`src/rtl/aes_pkg.sv`:
```
`default_nettype none
// ============================================================================
// Module      : aes_pkg
// Description : Fixed AES-128 round keys (all-zero cipher key), FSM encodings,
//               inverse S-box and helpers shared by the AES cores.
// Revision    : 1.0
// ============================================================================
package aes_pkg;

  typedef logic [15:0][7:0] aes_state_t;

  localparam logic [2:0] c_IDLE = 3'd0;
  localparam logic [2:0] c_ISR  = 3'd1;
  localparam logic [2:0] c_ISB  = 3'd2;
  localparam logic [2:0] c_ARK  = 3'd3;
  localparam logic [2:0] c_IMC  = 3'd4;
  localparam logic [2:0] c_DONE = 3'd5;

  localparam logic [127:0] c_RK0  = 128'h00000000000000000000000000000000;
  localparam logic [127:0] c_RK1  = 128'h62636363626363636263636362636363;
  localparam logic [127:0] c_RK2  = 128'h9b9898c9f9fbfbaa9b9898c9f9fbfbaa;
  localparam logic [127:0] c_RK3  = 128'h90973450696ccffaf2f457330b0fac99;
  localparam logic [127:0] c_RK4  = 128'hee06da7b876a1581759e42b27e91ee2b;
  localparam logic [127:0] c_RK5  = 128'h7f2e2b88f8443e098dda7cbbf34b9290;
  localparam logic [127:0] c_RK6  = 128'hec614b851425758c99ff09376ab49ba7;
  localparam logic [127:0] c_RK7  = 128'h217517873550620bacaf6b3cc61bf09b;
  localparam logic [127:0] c_RK8  = 128'h0ef903333ba9613897060a04511dfa9f;
  localparam logic [127:0] c_RK9  = 128'hb1d4d8e28a7db9da1d7bb3de4c664941;
  localparam logic [127:0] c_RK10 = 128'hb4ef5bcb3e92e21123e951cf6f8f188e;

  localparam logic [7:0] c_INV_SBOX [256] = '{
    8'h52, 8'h09, 8'h6a, 8'hd5, 8'h30, 8'h36, 8'ha5, 8'h38, 8'hbf, 8'h40, 8'ha3, 8'h9e, 8'h81, 8'hf3, 8'hd7, 8'hfb,
    8'h7c, 8'he3, 8'h39, 8'h82, 8'h9b, 8'h2f, 8'hff, 8'h87, 8'h34, 8'h8e, 8'h43, 8'h44, 8'hc4, 8'hde, 8'he9, 8'hcb,
    8'h54, 8'h7b, 8'h94, 8'h32, 8'ha6, 8'hc2, 8'h23, 8'h3d, 8'hee, 8'h4c, 8'h95, 8'h0b, 8'h42, 8'hfa, 8'hc3, 8'h4e,
    8'h08, 8'h2e, 8'ha1, 8'h66, 8'h28, 8'hd9, 8'h24, 8'hb2, 8'h76, 8'h5b, 8'ha2, 8'h49, 8'h6d, 8'h8b, 8'hd1, 8'h25,
    8'h72, 8'hf8, 8'hf6, 8'h64, 8'h86, 8'h68, 8'h98, 8'h16, 8'hd4, 8'ha4, 8'h5c, 8'hcc, 8'h5d, 8'h65, 8'hb6, 8'h92,
    8'h6c, 8'h70, 8'h48, 8'h50, 8'hfd, 8'hed, 8'hb9, 8'hda, 8'h5e, 8'h15, 8'h46, 8'h57, 8'ha7, 8'h8d, 8'h9d, 8'h84,
    8'h90, 8'hd8, 8'hab, 8'h00, 8'h8c, 8'hbc, 8'hd3, 8'h0a, 8'hf7, 8'he4, 8'h58, 8'h05, 8'hb8, 8'hb3, 8'h45, 8'h06,
    8'hd0, 8'h2c, 8'h1e, 8'h8f, 8'hca, 8'h3f, 8'h0f, 8'h02, 8'hc1, 8'haf, 8'hbd, 8'h03, 8'h01, 8'h13, 8'h8a, 8'h6b,
    8'h3a, 8'h91, 8'h11, 8'h41, 8'h4f, 8'h67, 8'hdc, 8'hea, 8'h97, 8'hf2, 8'hcf, 8'hce, 8'hf0, 8'hb4, 8'he6, 8'h73,
    8'h96, 8'hac, 8'h74, 8'h22, 8'he7, 8'had, 8'h35, 8'h85, 8'he2, 8'hf9, 8'h37, 8'he8, 8'h1c, 8'h75, 8'hdf, 8'h6e,
    8'h47, 8'hf1, 8'h1a, 8'h71, 8'h1d, 8'h29, 8'hc5, 8'h89, 8'h6f, 8'hb7, 8'h62, 8'h0e, 8'haa, 8'h18, 8'hbe, 8'h1b,
    8'hfc, 8'h56, 8'h3e, 8'h4b, 8'hc6, 8'hd2, 8'h79, 8'h20, 8'h9a, 8'hdb, 8'hc0, 8'hfe, 8'h78, 8'hcd, 8'h5a, 8'hf4,
    8'h1f, 8'hdd, 8'ha8, 8'h33, 8'h88, 8'h07, 8'hc7, 8'h31, 8'hb1, 8'h12, 8'h10, 8'h59, 8'h27, 8'h80, 8'hec, 8'h5f,
    8'h60, 8'h51, 8'h7f, 8'ha9, 8'h19, 8'hb5, 8'h4a, 8'h0d, 8'h2d, 8'he5, 8'h7a, 8'h9f, 8'h93, 8'hc9, 8'h9c, 8'hef,
    8'ha0, 8'he0, 8'h3b, 8'h4d, 8'hae, 8'h2a, 8'hf5, 8'hb0, 8'hc8, 8'heb, 8'hbb, 8'h3c, 8'h83, 8'h53, 8'h99, 8'h61,
    8'h17, 8'h2b, 8'h04, 8'h7e, 8'hba, 8'h77, 8'hd6, 8'h26, 8'he1, 8'h69, 8'h14, 8'h63, 8'h55, 8'h21, 8'h0c, 8'h7d
  };

  function automatic logic [7:0] inv_sbox(input logic [7:0] x);
    return c_INV_SBOX[x];
  endfunction

  function automatic logic [7:0] xtime(input logic [7:0] x);
    return {x[6:0], 1'b0} ^ (x[7] ? 8'h1b : 8'h00);
  endfunction

  function automatic logic [127:0] round_key(input logic [3:0] r);
    case (r)
      4'd0:    return c_RK0;
      4'd1:    return c_RK1;
      4'd2:    return c_RK2;
      4'd3:    return c_RK3;
      4'd4:    return c_RK4;
      4'd5:    return c_RK5;
      4'd6:    return c_RK6;
      4'd7:    return c_RK7;
      4'd8:    return c_RK8;
      4'd9:    return c_RK9;
      4'd10:   return c_RK10;
      default: return '0;
    endcase
  endfunction

  // Byte k (k = 4*column + row) sits at packed index 15-k, so byte 0 is the MSB.
  function automatic aes_state_t inv_shift_rows(input aes_state_t s);
    aes_state_t o;
    o = '0;
    for (int c = 0; c < 4; c++) begin
      for (int r = 0; r < 4; r++) begin
        o[4'(15 - (4 * c + r))] = s[4'(15 - (4 * ((c - r + 4) % 4) + r))];
      end
    end
    return o;
  endfunction

endpackage
`default_nettype wire

```
`src/rtl/aes_serial_decrypt_if.sv`:
```
`default_nettype none
// ============================================================================
// Module      : aes_serial_decrypt_if
// Description : Ciphertext-in / plaintext-out handshake bundle.
// Revision    : 1.0
// ============================================================================
interface aes_serial_decrypt_if;
  logic         i_valid;
  logic [127:0] i_dat;
  logic         i_read;
  logic         o_input_consumed;
  logic         o_valid;
  logic [127:0] o_dat;

  modport slave  (input  i_valid, i_dat, i_read,
                  output o_input_consumed, o_valid, o_dat);
  modport master (output i_valid, i_dat, i_read,
                  input  o_input_consumed, o_valid, o_dat);
endinterface
`default_nettype wire

```
`src/rtl/aes_inv_mix_column_quarter.sv`:
```
`default_nettype none
// ============================================================================
// Module      : aes_inv_mix_column_quarter
// Description : Row-0 InvMixColumns output byte of a 32-bit column (MSB = row 0).
// Revision    : 1.0
// ============================================================================
module aes_inv_mix_column_quarter
  import aes_pkg::*;
(
  input  logic [31:0] i_col,
  output logic [7:0]  o_byte
);

  function automatic logic [7:0] gmul(input logic [7:0] a, input logic [3:0] k);
    logic [7:0] x2, x4, x8;
    x2 = xtime(a);
    x4 = xtime(x2);
    x8 = xtime(x4);
    return (k[0] ? a : 8'h00) ^ (k[1] ? x2 : 8'h00) ^ (k[2] ? x4 : 8'h00) ^ (k[3] ? x8 : 8'h00);
  endfunction

  assign o_byte = gmul(i_col[31:24], 4'he) ^ gmul(i_col[23:16], 4'hb) ^
                  gmul(i_col[15:8],  4'hd) ^ gmul(i_col[7:0],   4'h9);

endmodule
`default_nettype wire

```
`src/rtl/aes_serial_decrypt.sv`:
```
`default_nettype none
// ============================================================================
// Module      : aes_serial_decrypt
// Description : Byte-serial AES-128 inverse cipher with fixed all-zero-key schedule.
// Revision    : 1.0
// ============================================================================
module aes_serial_decrypt
  import aes_pkg::*;
(
  input  logic                 i_clk,
  input  logic                 i_reset,
  aes_serial_decrypt_if.slave  bus
);

  logic [2:0]  r_fsm;
  logic [3:0]  r_round;
  logic [3:0]  r_byte;
  aes_state_t  r_st;
  logic [23:0] r_buf;
  logic        r_consumed;
  logic        r_valid;

  logic [1:0]  w_col;
  logic [1:0]  w_row;
  logic [31:0] w_orig;
  logic [31:0] w_rot;
  logic [7:0]  w_imc;

  assign w_col = r_byte[3:2];
  assign w_row = r_byte[1:0];

  // Bytes 0..2 of a column are overwritten before its last output byte is
  // formed, so their pre-round values come from r_buf after the first byte.
  assign w_orig = {(w_row == 2'd0) ? r_st[~{w_col, 2'd0}] : r_buf[23:16],
                   (w_row == 2'd0) ? r_st[~{w_col, 2'd1}] : r_buf[15:8],
                   (w_row == 2'd0) ? r_st[~{w_col, 2'd2}] : r_buf[7:0],
                   r_st[~{w_col, 2'd3}]};

  always_comb begin
    case (w_row)
      2'd0:    w_rot = w_orig;
      2'd1:    w_rot = {w_orig[23:0], w_orig[31:24]};
      2'd2:    w_rot = {w_orig[15:0], w_orig[31:16]};
      default: w_rot = {w_orig[7:0],  w_orig[31:8]};
    endcase
  end

  aes_inv_mix_column_quarter u_imc (
    .i_col  (w_rot),
    .o_byte (w_imc)
  );

  always_ff @(posedge i_clk) begin
    if (i_reset) begin
      r_fsm      <= c_IDLE;
      r_round    <= 4'd0;
      r_byte     <= 4'd0;
      r_st       <= '0;
      r_buf      <= '0;
      r_consumed <= 1'b0;
      r_valid    <= 1'b0;
    end else begin
      r_consumed <= 1'b0;
      case (r_fsm)
        c_IDLE: begin
          if (bus.i_valid) begin
            r_st       <= bus.i_dat ^ c_RK10;
            r_round    <= 4'd9;
            r_consumed <= 1'b1;
            r_fsm      <= c_ISR;
          end
        end
        c_ISR: begin
          r_st  <= inv_shift_rows(r_st);
          r_fsm <= c_ISB;
        end
        c_ISB: begin
          r_st[~r_byte] <= inv_sbox(r_st[~r_byte]);
          r_byte        <= r_byte + 4'd1;
          if (r_byte == 4'd15) r_fsm <= c_ARK;
        end
        c_ARK: begin
          r_st <= r_st ^ round_key(r_round);
          if (r_round != 4'd0) begin
            r_fsm <= c_IMC;
          end else begin
            r_fsm   <= c_DONE;
            r_valid <= 1'b1;
          end
        end
        c_IMC: begin
          r_st[~r_byte] <= w_imc;
          if (w_row == 2'd0) r_buf <= w_orig[31:8];
          r_byte <= r_byte + 4'd1;
          if (r_byte == 4'd15) begin
            r_round <= r_round - 4'd1;
            r_fsm   <= c_ISR;
          end
        end
        c_DONE: begin
          if (bus.i_read) begin
            r_valid <= 1'b0;
            r_fsm   <= c_IDLE;
          end
        end
        default: r_fsm <= c_IDLE;
      endcase
    end
  end

  assign bus.o_input_consumed = r_consumed;
  assign bus.o_valid          = r_valid;
  assign bus.o_dat            = r_st;

endmodule
`default_nettype wire

```
`src/flat_wrapper.sv`:
```
// flat-port wrapper written by rule: the top's interface ports become plain ports
module aes_serial_decrypt_flat import aes_pkg::*;
  (i_clk, i_reset, bus_i_valid, bus_i_dat, bus_i_read, bus_o_input_consumed, bus_o_valid, bus_o_dat);
  aes_serial_decrypt_if bus_i ();
  input  logic i_clk;
  input  logic i_reset;
  input wire logic [$bits(bus_i.i_valid)-1:0] bus_i_valid;
  input wire logic [$bits(bus_i.i_dat)-1:0] bus_i_dat;
  input wire logic [$bits(bus_i.i_read)-1:0] bus_i_read;
  output wire logic [$bits(bus_i.o_input_consumed)-1:0] bus_o_input_consumed;
  output wire logic [$bits(bus_i.o_valid)-1:0] bus_o_valid;
  output wire logic [$bits(bus_i.o_dat)-1:0] bus_o_dat;
  assign bus_i.i_valid = bus_i_valid;
  assign bus_i.i_dat = bus_i_dat;
  assign bus_i.i_read = bus_i_read;
  assign bus_o_input_consumed = bus_i.o_input_consumed;
  assign bus_o_valid = bus_i.o_valid;
  assign bus_o_dat = bus_i.o_dat;
  aes_serial_decrypt u_core (.i_clk(i_clk), .i_reset(i_reset), .bus(bus_i));
endmodule
```
`config.mk`:
```
export PLATFORM = asap7
export DESIGN_NAME = aes_serial_decrypt_flat
export DESIGN_NICKNAME = d
export VERILOG_FILES = /design/src/rtl/aes_pkg.sv /design/src/rtl/aes_serial_decrypt_if.sv /design/src/rtl/aes_inv_mix_column_quarter.sv /design/src/rtl/aes_serial_decrypt.sv /design/src/flat_wrapper.sv
export SDC_FILE = /design/constraint.sdc
export NUM_CORES = 1
export LEC_CHECK = 0
export ABC_CLOCK_PERIOD_IN_PS = 710
export BUFFER_PORTS_ARGS = -buffer_cell BUFx2_ASAP7_75t_R
export CAP_MARGIN = 10
export CELL_PAD_IN_SITES_DETAIL_PLACEMENT = 0
export CELL_PAD_IN_SITES_GLOBAL_PLACEMENT = 1
export CORE_MARGIN = 1.2
export CORE_UTILIZATION = 40
export CORNER = BC
export CTS_CLUSTER_DIAMETER = 8
export DETAILED_ROUTE_END_ITERATION = 10
export PLACE_DENSITY = 0.78
export SYNTH_ARGS = -nofsm -noshare
export SYNTH_HDL_FRONTEND = slang
export SYNTH_SLANG_ARGS = --single-unit
```
`constraint.sdc`:
```
# times in ps, capacitances in fF
create_clock -name i_clk -period 710 [get_ports i_clk]
set_input_delay 35.5 -clock i_clk [delete_from_list [all_inputs] [get_ports i_clk]]
set_output_delay 35.5 -clock i_clk [all_outputs]
set_load 0.5 [all_outputs]
```
==> run_results.csv, run 1 <==
group,metric,value,unit
status,outcome,"complete, no violations",
timing,tightest_slew,228,ps
place,place_area,375,sq um
floorplan,initial_core_util,40.6,%
logic_synthesis,synth_cell_types,48,
timing,fin_setup_tns,0,ps
worst_hold_path,min-delay-path-class,"in2reg",
logic_synthesis,synth_comb_area_leader,"compound AO/OA/AOI/OAI gates",
route,route.final.wire_length,14900,um
critical_path,critPathCaptureType,"flop",
critical_path,required,778,ps
critical_path,crit_fanout,50,
timing,relSlewSlack,28.8,%
route,drt-m2-wl,4560,um
critical_path,arrival,679,ps
final_layout,final_cells,3492,
final_layout,nNetsFinal,3324,
grt,grt_pass1_wl,20100,um
critical_path,crit_path_start_kind,"flop",
final_layout,drive_gt1_share,40.3,%
route,viasPerCell,10.0,
clock_tree,path_clk_slew,14,ps
route,route.m4.wl,2630,um
logic_synthesis,synth_simple_gate_area_share,18.8,%
timing,rsz0062_at_grt,"no",
critical_path,path_class,"reg2reg",
floorplan,design.core.area,908,sq um
place,gp_congestion,0.667,
logic_synthesis,synth_nets,3242,
logic_synthesis,synthCells,3110,
clock_tree,cts_tree,"built",
grt,grt_pass1_vias,28210,
floorplan,die_y,32.8,um
place,dpl.hpwl,10400,um
grt,grt_max_degree,73,
critical_path,cp-startpoint,"u_core.r_byte[3]$_SDFFE_PP0P_",
timing,max_freq,1640,MHz
logic_synthesis,synth.avg_cell_area,0.119,sq um
timing,final.min_clock_period,611,ps
clock_tree,post_cts_resized,0,
grt,grtUsageTotal,15.7,%
logic_synthesis,synth.area.top_cells,"DFFHQNx1 (23%), AO21x1 (11%), OA21x2 (7.0%)",
timing,fin_crit_sh,86.0,%
critical_path,reg2reg_slack,99,ps
timing,finClkSkew,10.7,ps
floorplan,rows,111,
clock_tree,clockRootBuffer,"BUFx8",
logic_synthesis,synth-adder-area-share,0,%
clock_tree,cts_hold_buf,63,
grt,overflow,0,
logic_synthesis,ys_ff_latch,285,
place,placedCellCount,3375,
route,drtIter0Drc,1358,
floorplan,io_pins,262,
route,wire_per_inst,4.27,um
route,drc,0,
logic_synthesis,synth.top_cell.area_share,22.5,%
clock_tree,cts_max_path_buffers,3,
final_layout,diodes,0,
logic_synthesis,ys_seq_area_share,22.5,%
final_layout,syn_to_final_growth,7.40,%
timing,finalHoldViolCount,0,
clock_tree,cts_sinks,285,
timing,setup_viol,0,
job,maxCapViolCount,0,
route,ant_nets,0,
logic_synthesis,synth_area,369,sq um
clock_tree,postCtsSetupRepairBufs,0,
clock_tree,insertion_delay,80,ps
floorplan,die_area,1070,sq um
logic_synthesis,synth-main-ff-cell,"DFFHQNx1",
route,first_pass_iters,5,
place,portBuffers,261,
logic_synthesis,synth_area_leader_cell,"DFFHQNx1",
final_layout,stdcell_area,396,sq um
worst_hold_path,hp-start,"bus_i_dat[52]",
logic_synthesis,synth_compound_area_share,41.8,%
route,vias,34961,
timing,drv_slew,0,
logic_synthesis,synth_common_cells,"AO21x1 (443), DFFHQNx1 (285), BUFx2 (272)",
logic_synthesis,synthXorXnorAreaFrac,7.76,%
logic_synthesis,synthArstFlopShare,0,%
critical_path,reg2reg_from,"u_core.r_byte[3]$_SDFFE_PP0P_",
floorplan,die_x,32.8,um
clock_tree,cts_max_level,1,
timing,hold_slack,0.423,ps
logic_synthesis,synth_warnings,1,
logic_synthesis,yosysMostFrequentCell,"AO21x1",
clock_tree,cts_made_buffers,28,
route,wl_m3,6930,um
==> area by class of cell <==
| type | count | area, sq um |
|---|---|---|
| clock buffer | 31 | 9.37 |
| clock inverter | 21 | 6.52 |
| fill | 4688 | 512 |
| inverter | 209 | 9.19 |
| multi-input combinational | 2301 | 252 |
| sequential | 285 | 83.1 |
| tap | 278 | 8.11 |
| timing repair buffer | 367 | 27.6 |
==> final timing paths <==
check | to | depth (start not counted)
hold reg to reg | u_core.r_buf[9]$_SDFFE_PP0P_ | 1
setup reg to reg | u_core.bus.o_dat[50]$_SDFFE_PP0P_ | 13
hold / removal | u_core.bus.o_dat[52]$_SDFFE_PP0P_ | 4
setup / recovery | u_core.bus.o_dat[50]$_SDFFE_PP0P_ | 13
==> per-stage QoR <==
stage | utilization (%) | setup WS [ps]
6_report | 43.6 | 99.1
2_1_floorplan | - | 291
3_3_place_gp | 41.3 | 131
4_1_cts | 43.6 | 143
3_5_place_dp | 41.3 | 139
5_1_grt | 43.6 | 107
==> cells by family (layout without fill, tap and decap cells) <==
family	after synthesis	count (layout)
DFF	285	285
xor gates and xnor gates	178	178
and+or+nand+nor	772	772
AOI/OAI and AO/OA	1351	1351
buffers and inverters	524	628
==> metal layers <==
metal	up-vias	GRT usage, %	share of wire (%)
M3	4151	31.2	46
M7	-	0.171	0.12
M1	11592	-	-
M5	6	4.84	5.2
M6	4	0.0517	0.034
M2	18613	34.2	31
M4	595	6.30	18
==> placed cells by master, fill, tap and decap left out, types with 36 or more instances in the layout <==
master	instances
OA211x2	185
OAI21x1	49
NAND2x1	160
OR4x1	38
AND3x1	135
AO21x1	443
BUFx2	327
BUFx3	36
INVx1	206
AO32x1	44
XNOR2x2	90
DFFHQNx1	283
OR3x1	155
AND2x2	140
OR2x2	57
XOR2x2	85
AOI21x1	51
AO221x1	174
OA21x2	254
NOR2x1	56
==> worst max-delay path, stage by stage, from the launching register on <==
cell	delay, ps
DFFHQNx1	38
BUFx3	34
AND2x2	60
AO22x1	36
OR3x1	51
AND2x2	73
AO21x1	35
AO222x2	30
AO21x1	16
AO32x1	22
OA211x2	26
AOI21x1	50
OR4x1	26
AND3x1	18
Power of run 1 is left out: the tool's default activity adds up to more than one toggle a clock period on the data nets, which glitch-free logic cannot reach.
==> run 2, diff against run 1 <==
- ABC_AREA: not set -> 1
- CTS_CLUSTER_DIAMETER: 8 -> 15
==> run 2 against run 1 <==
Die area increased by 14%; core utilization fell by 0.67 points; design area grew 13%; maximum frequency decreased by 5.5%; worst hold slack improved by 0.63 ps; clock skew down 0.56 ps; synthesized cell count rose by 20%; largest cell class unchanged; clock-buffer cell count shrank 4; first-iteration DRC count is 41% lower.
==> run_results.csv, run 2 <==
group,metric,value,unit
status,outcome,"complete, no violations",
critical_path,cp_cell_sequence,"BUFx6f -> NAND2x1 -> AOI21x1 -> OAI21x1 -> NAND2x2 -> NOR2x2 -> NOR2x1 -> INVx1 -> AOI21x1 -> NAND2x1 -> AOI21x1 -> AOI21x1 -> NAND2x1 -> NAND2x2 -> AOI21x1 -> OAI21x1 -> OAI21x1 -> AOI21x1 -> BUFx2",
logic_synthesis,ys_ff_latch,285,
clock_tree,insertion_delay,75,ps
grt,grt_pass1_vias,30937,
route,route.m4.wl,2560,um
floorplan,die_area,1220,sq um
place,gp_congestion,0.673,
floorplan,io_pins,262,
clock_tree,cts_sinks,285,
final_layout,layout_commonest_cell,"AOI21x1",
timing,fin_setup_tns,0,ps
timing,setup_viol,0,
critical_path,crit_family,"simple AND/OR/NAND/NOR gates",
floorplan,initial_core_util,40.5,%
clock_tree,cts_made_buffers,19,
final_layout,ff_latch_area,83.1,sq um
clock_tree,cts_tree,"built",
logic_synthesis,synth.avg_cell_area,0.114,sq um
timing,finClkSkew,10.2,ps
final_layout,syn_to_final_growth,5.93,%
clock_tree,clockRootBuffer,"BUFx8",
place,portBuffers,261,
grt,grt_max_degree,112,
floorplan,die_x,34.9,um
grt,grt_pass1_wl,22000,um
final_layout,drive_gt1_share,23.0,%
route,drtIter0Drc,797,
timing,fin_crit_sh,91.1,%
logic_synthesis,yosysMostFrequentCell,"AOI21x1",
critical_path,cp_num_buf_inv,3,
timing,tightest_slew,279,ps
route,route.final.wire_length,16100,um
timing,max_freq,1550,MHz
place,dpl.hpwl,12300,um
logic_synthesis,synth.area.top_cells,"DFFHQNx1 (20%), AOI21x1 (15%), OAI21x1 (10%)",
grt,grtUsageTotal,15.2,%
logic_synthesis,ys_seq_area_share,19.7,%
critical_path,crit_top_cell,"AOI21x1",
final_layout,layout_common_cells,"AOI21x1 (547), INVx1 (422), NOR2x1 (415)",
timing,relSlewSlack,12.8,%
route,ant_nets,0,
critical_path,critical-path-max-stage-delay,81,ps
route,drt-m2-wl,5360,um
route,wire_per_inst,3.83,um
final_layout,nNetsFinal,4032,
final_layout,final_util,42.9,%
floorplan,design.core.area,1040,sq um
grt,overflow,0,
route,first_pass_iters,5,
logic_synthesis,synth_warnings,1,
route,wl_m3,7590,um
clock_tree,cts_max_level,1,
timing,rsz0062_at_grt,"no",
final_layout,fill_cells,5569,
timing,finalHoldViolCount,0,
critical_path,crit_path_start_kind,"flop",
logic_synthesis,synth-main-ff-cell,"DFFHQNx1",
logic_synthesis,synth.top_cell.area_share,19.7,%
critical_path,critPathCaptureType,"flop",
timing,drv_slew,0,
final_layout,diodes,0,
critical_path,arrival,711,ps
route,vias,36547,
logic_synthesis,synth_common_cells,"AOI21x1 (547), INVx1 (423), NOR2x1 (415)",
route,drc,0,
timing,final.min_clock_period,647,ps
clock_tree,cts_max_path_buffers,3,
critical_path,required,774,ps
logic_synthesis,synthCells,3722,
worst_hold_path,min-delay-path-class,"in2reg",
logic_synthesis,synth_area_leader_cell,"DFFHQNx1",
job,maxCapViolCount,0,
critical_path,crit_fanout,53,
logic_synthesis,synth_nets,3854,
critical_path,path_class,"reg2reg",
clock_tree,path_clk_slew,17,ps
critical_path,critPathSlowestCell,"DFFHQNx3",
route,viasPerCell,8.68,
floorplan,die_y,34.9,um
floorplan,rows,119,
logic_synthesis,synth_cell_types,42,
logic_synthesis,synth_area,423,sq um
final_layout,multiInputGateArea,295,sq um
timing,hold_slack,1.05,ps
logic_synthesis,synthArstFlopShare,0,%
-- run 2: what timing repair did --
item	4_1_cts	5_1_grt
setup buffers	0	0
setup endpoints to repair	0	0
endpoints found under the hold margin	105	2
resized for setup	0	0
hold buffers	115	2
-- run 2: metrics by stage --
stage	std cells	area (sq um)	setup WS (ps)
3_3_place_gp	4057	430	129
4_1_cts	4208	447	119
2_1_floorplan	3722	423	349
6_report	4211	448	63.3
3_5_place_dp	4059	430	129
5_1_grt	4211	448	81.7
-- run 2: final cells by class --
type / instances / share of cell area [%]
clock buffers: 27 / 1.67
clock inverters: 7 / 0.290
inverters: 443 / 4.44
multi-input cells: 2736 / 66.0
flip-flops and latches: 285 / 18.6
well taps: 298 / 1.94
repair buffers: 415 / 7.08
-- run 2: metal layers --
metal	GRT usage (%)	part of all wire, %
M2	32.7	33
M3	30.2	47
M4	7.65	16
M5	3.31	3.8
M6	0.0200	0.025
M7	0.168	0.13
-- run 2: logic make-up after synthesis --
family / after synthesis / synth area share (%)
AOI/OAI and AO/OA: 1549 / 41.5
xor gates and xnor gates: 144 / 5.50
buffers and inverters: 701 / 10.5
DFF: 285 / 19.7
and+or+nand+nor: 1043 / 22.8
-- run 2: worst paths after layout --
check	from	endpoint	slack [ps]	cells past startpoint
max	u_core.r_byte[2]$_SDFFE_PP0P_	u_core.bus.o_dat[29]$_SDFFE_PP0P_	63	19
min	bus_i_dat[6]	u_core.bus.o_dat[6]$_SDFFE_PP0P_	1	5
max reg2reg	u_core.r_byte[2]$_SDFFE_PP0P_	u_core.bus.o_dat[29]$_SDFFE_PP0P_	63	19
min reg2reg	u_core.r_buf[5]$_SDFFE_PP0P_	u_core.r_buf[5]$_SDFFE_PP0P_	42	1
-- run 2: tightest hold or removal path: stages --
cell	delay (ps)
BUFx2	10
BUFx2	13
AOI221x1	7
OA21x2	13
AOI21x1	6
Power of run 2 is left out for the same reason.
==> run 3, diff against run 2 <==
- CELL_PAD_IN_SITES_DETAIL_PLACEMENT: 0 -> not set
- CELL_PAD_IN_SITES_GLOBAL_PLACEMENT: 1 -> not set
- CORE_MARGIN: 1.2 -> 2.5
- PLACE_DENSITY: 0.78 -> 0.65
==> run 3 against run 2 <==
The flow now finishes with violations (negative hold slack); core utilization about the same; flip-flop and latch count unchanged; design area about the same; non-clock buffer count up 8; sequential share of layout area about the same; clock skew about the same; die area up 15%; wire length up 0.35%; via count up 0.85%; largest cell class unchanged.
==> run_results.csv, run 3 (same netlist as run 2, synthesis figures left out) <==
group,metric,value,unit
floorplan,io_pins,262,
critical_path,worstReg2RegEnd,"u_core.bus.o_dat[55]$_SDFFE_PP0P_",
critical_path,crit_top_cell,"AOI21x1",
status,outcome,"complete, but fails checks",
critical_path,worstSetupPathDepth,16,
floorplan,die_y,37.5,um
timing,tightest_slew,259,ps
place,portBuffers,261,
critical_path,path_class,"reg2reg",
route,drc,0,
timing,max_freq,1710,MHz
floorplan,design.core.area,1040,sq um
clock_tree,cts_sinks,285,
critical_path,crit_fanout,39,
timing,finalHoldViolCount,5,
timing,hold_slack,-0.771,ps
worst_hold_path,min-delay-path-class,"in2reg",
critical_path,critical-path-max-stage-delay,80,ps
route,first_pass_iters,4,
critical_path,required,775,ps
job,maxCapViolCount,0,
final_layout,drive_gt1_share,23.2,%
route,viasPerCell,8.74,
status,violations,"negative hold slack",
floorplan,initial_core_util,40.5,%
floorplan,die_area,1410,sq um
clock_tree,cts_tree,"built",
final_layout,layout_common_cells,"AOI21x1 (547), INVx1 (422), NOR2x1 (415)",
grt,grt_pass1_vias,31123,
final_layout,syn_to_final_growth,5.91,%
timing,drv_slew,0,
route,wire_per_inst,3.84,um
timing,finClkSkew,10.1,ps
floorplan,die_x,37.5,um
timing,setup_viol,0,
floorplan,rows,119,
final_layout,layout_commonest_cell,"AOI21x1",
critical_path,cp_num_buf_inv,2,
grt,grt_max_degree,114,
timing,rsz0062_at_grt,"no",
place,gp_congestion,0.701,
critical_path,cp-endpoint,"u_core.bus.o_dat[55]$_SDFFE_PP0P_",
clock_tree,cts_made_buffers,19,
place,dpl.hpwl,12500,um
place,place_area,430,sq um
grt,overflow,0,
timing,fin_crit_sh,82.3,%
place,pre_cts_ws,153,ps
route,ant_nets,0,
critical_path,cp_cell_sequence,"INVx4 -> OAI21x1 -> AOI21x1 -> NOR2x1 -> NAND2x2 -> NAND2x2 -> NAND2x1 -> AO21x1 -> AOI21x1 -> OA21x2 -> AOI21x1 -> OAI21x1 -> AOI21x1 -> OAI21x1 -> AOI21x1 -> BUFx2",
route,vias,36858,
timing,relSlewSlack,19.2,%
clock_tree,post_cts_resized,0,
grt,grtUsageTotal,13.1,%
final_layout,stdcell_area,448,sq um
clock_tree,cts_max_level,1,
critical_path,critPathSlowestCell,"DFFHQNx2",
final_layout,nNetsFinal,4040,
critical_path,crit_family,"compound AO/OA/AOI/OAI gates",
route,route.final.wire_length,16200,um
clock_tree,clockRootBuffer,"BUFx8",
critical_path,critPathCaptureType,"flop",
timing,fin_setup_tns,0,ps
critical_path,crit_path_start_kind,"flop",
critical_path,cp-startpoint,"u_core.r_byte[3]$_SDFFE_PP0P_",
critical_path,rr_worst_depth,16,
final_layout,diodes,0,
critical_path,arrival,650,ps
clock_tree,path_clk_slew,21,ps
timing,setup_ws,126,ps
final_layout,fill_cells,5513,
timing,final.min_clock_period,584,ps
clock_tree,cts_max_path_buffers,3,
critical_path,reg2reg_from,"u_core.r_byte[3]$_SDFFE_PP0P_",
route,drtIter0Drc,688,
grt,grt_pass1_wl,22000,um
clock_tree,insertion_delay,76,ps
critical_path,reg2reg_slack,126,ps
-- run 3: cell count changes in the layout (fill, tap and decap cells not counted), moves of 2 or more --
cell	change
INVx5	+2
BUFx6f	-3
INVx3	+2
INVx6	-3
BUFx12	-2
BUFx2	+11
-- run 3: routing by layer --
layer / GRT usage, % / wire (um) / vias up
M5: 3.48 / 788 / 28
M4: 7.25 / 2710 / 495
M2: 28.3 / 5360 / 20002
M7: 0.0829 / 12 / -
M1: - / - / 12779
M3: 25.2 / 7300 / 3550
M6: 0.0430 / 29 / 4
-- run 3: what timing repair did --
item,CTS,global route
setup endpoints to repair,0,0
endpoints found under the hold margin,113,0
setup buffers,0,0
hold buffers,126,0
-- run 3: how the worst min path moves through the flow --
stage	endpoint	start	slack (ps)	depth (start not counted)
after floorplan	u_core.r_buf[5]$_SDFFE_PP0P_	u_core.r_buf[5]$_SDFFE_PP0P_	41	1
after global placement	u_core.r_buf[5]$_SDFFE_PP0P_	u_core.r_buf[5]$_SDFFE_PP0P_	42	1
after detailed placement	u_core.r_buf[5]$_SDFFE_PP0P_	u_core.r_buf[5]$_SDFFE_PP0P_	43	1
after CTS	u_core.bus.o_dat[120]$_SDFFE_PP0P_	bus_i_dat[120]	0.08	5
after global routing	u_core.bus.o_dat[114]$_SDFFE_PP0P_	bus_i_dat[114]	0.6	5
final	u_core.bus.o_dat[74]$_SDFFE_PP0P_	bus_i_dat[74]	-0.8	5
-- run 3: tightest hold or removal path: stages --
cell	delay (ps)
BUFx2	10
BUFx2	12
AO221x1	16
AOI21x1	7
AOI21x1	7
-- run 3: cell type report --
cell class / instances / area [sq um] / area share, %
flip-flops and latches: 285 / 83.1 / 18.6
inverters: 443 / 19.9 / 4.44
repair buffers: 423 / 32.4 / 7.25
multi-input cells: 2736 / 295 / 66.0
clock buffers: 26 / 6.74 / 1.51
clock inverters: 8 / 1.24 / 0.277
well taps: 298 / 8.69 / 1.94
-- run 3: per-stage QoR --
step | utilization [%] | cells
5_1_grt | 42.9 | 4219
6_report | 42.9 | 4219
3_5_place_dp | 41.3 | 4059
2_1_floorplan | - | 3722
3_3_place_gp | 41.2 | 4055
4_1_cts | 42.9 | 4219
Power of run 3 is left out for the same reason.
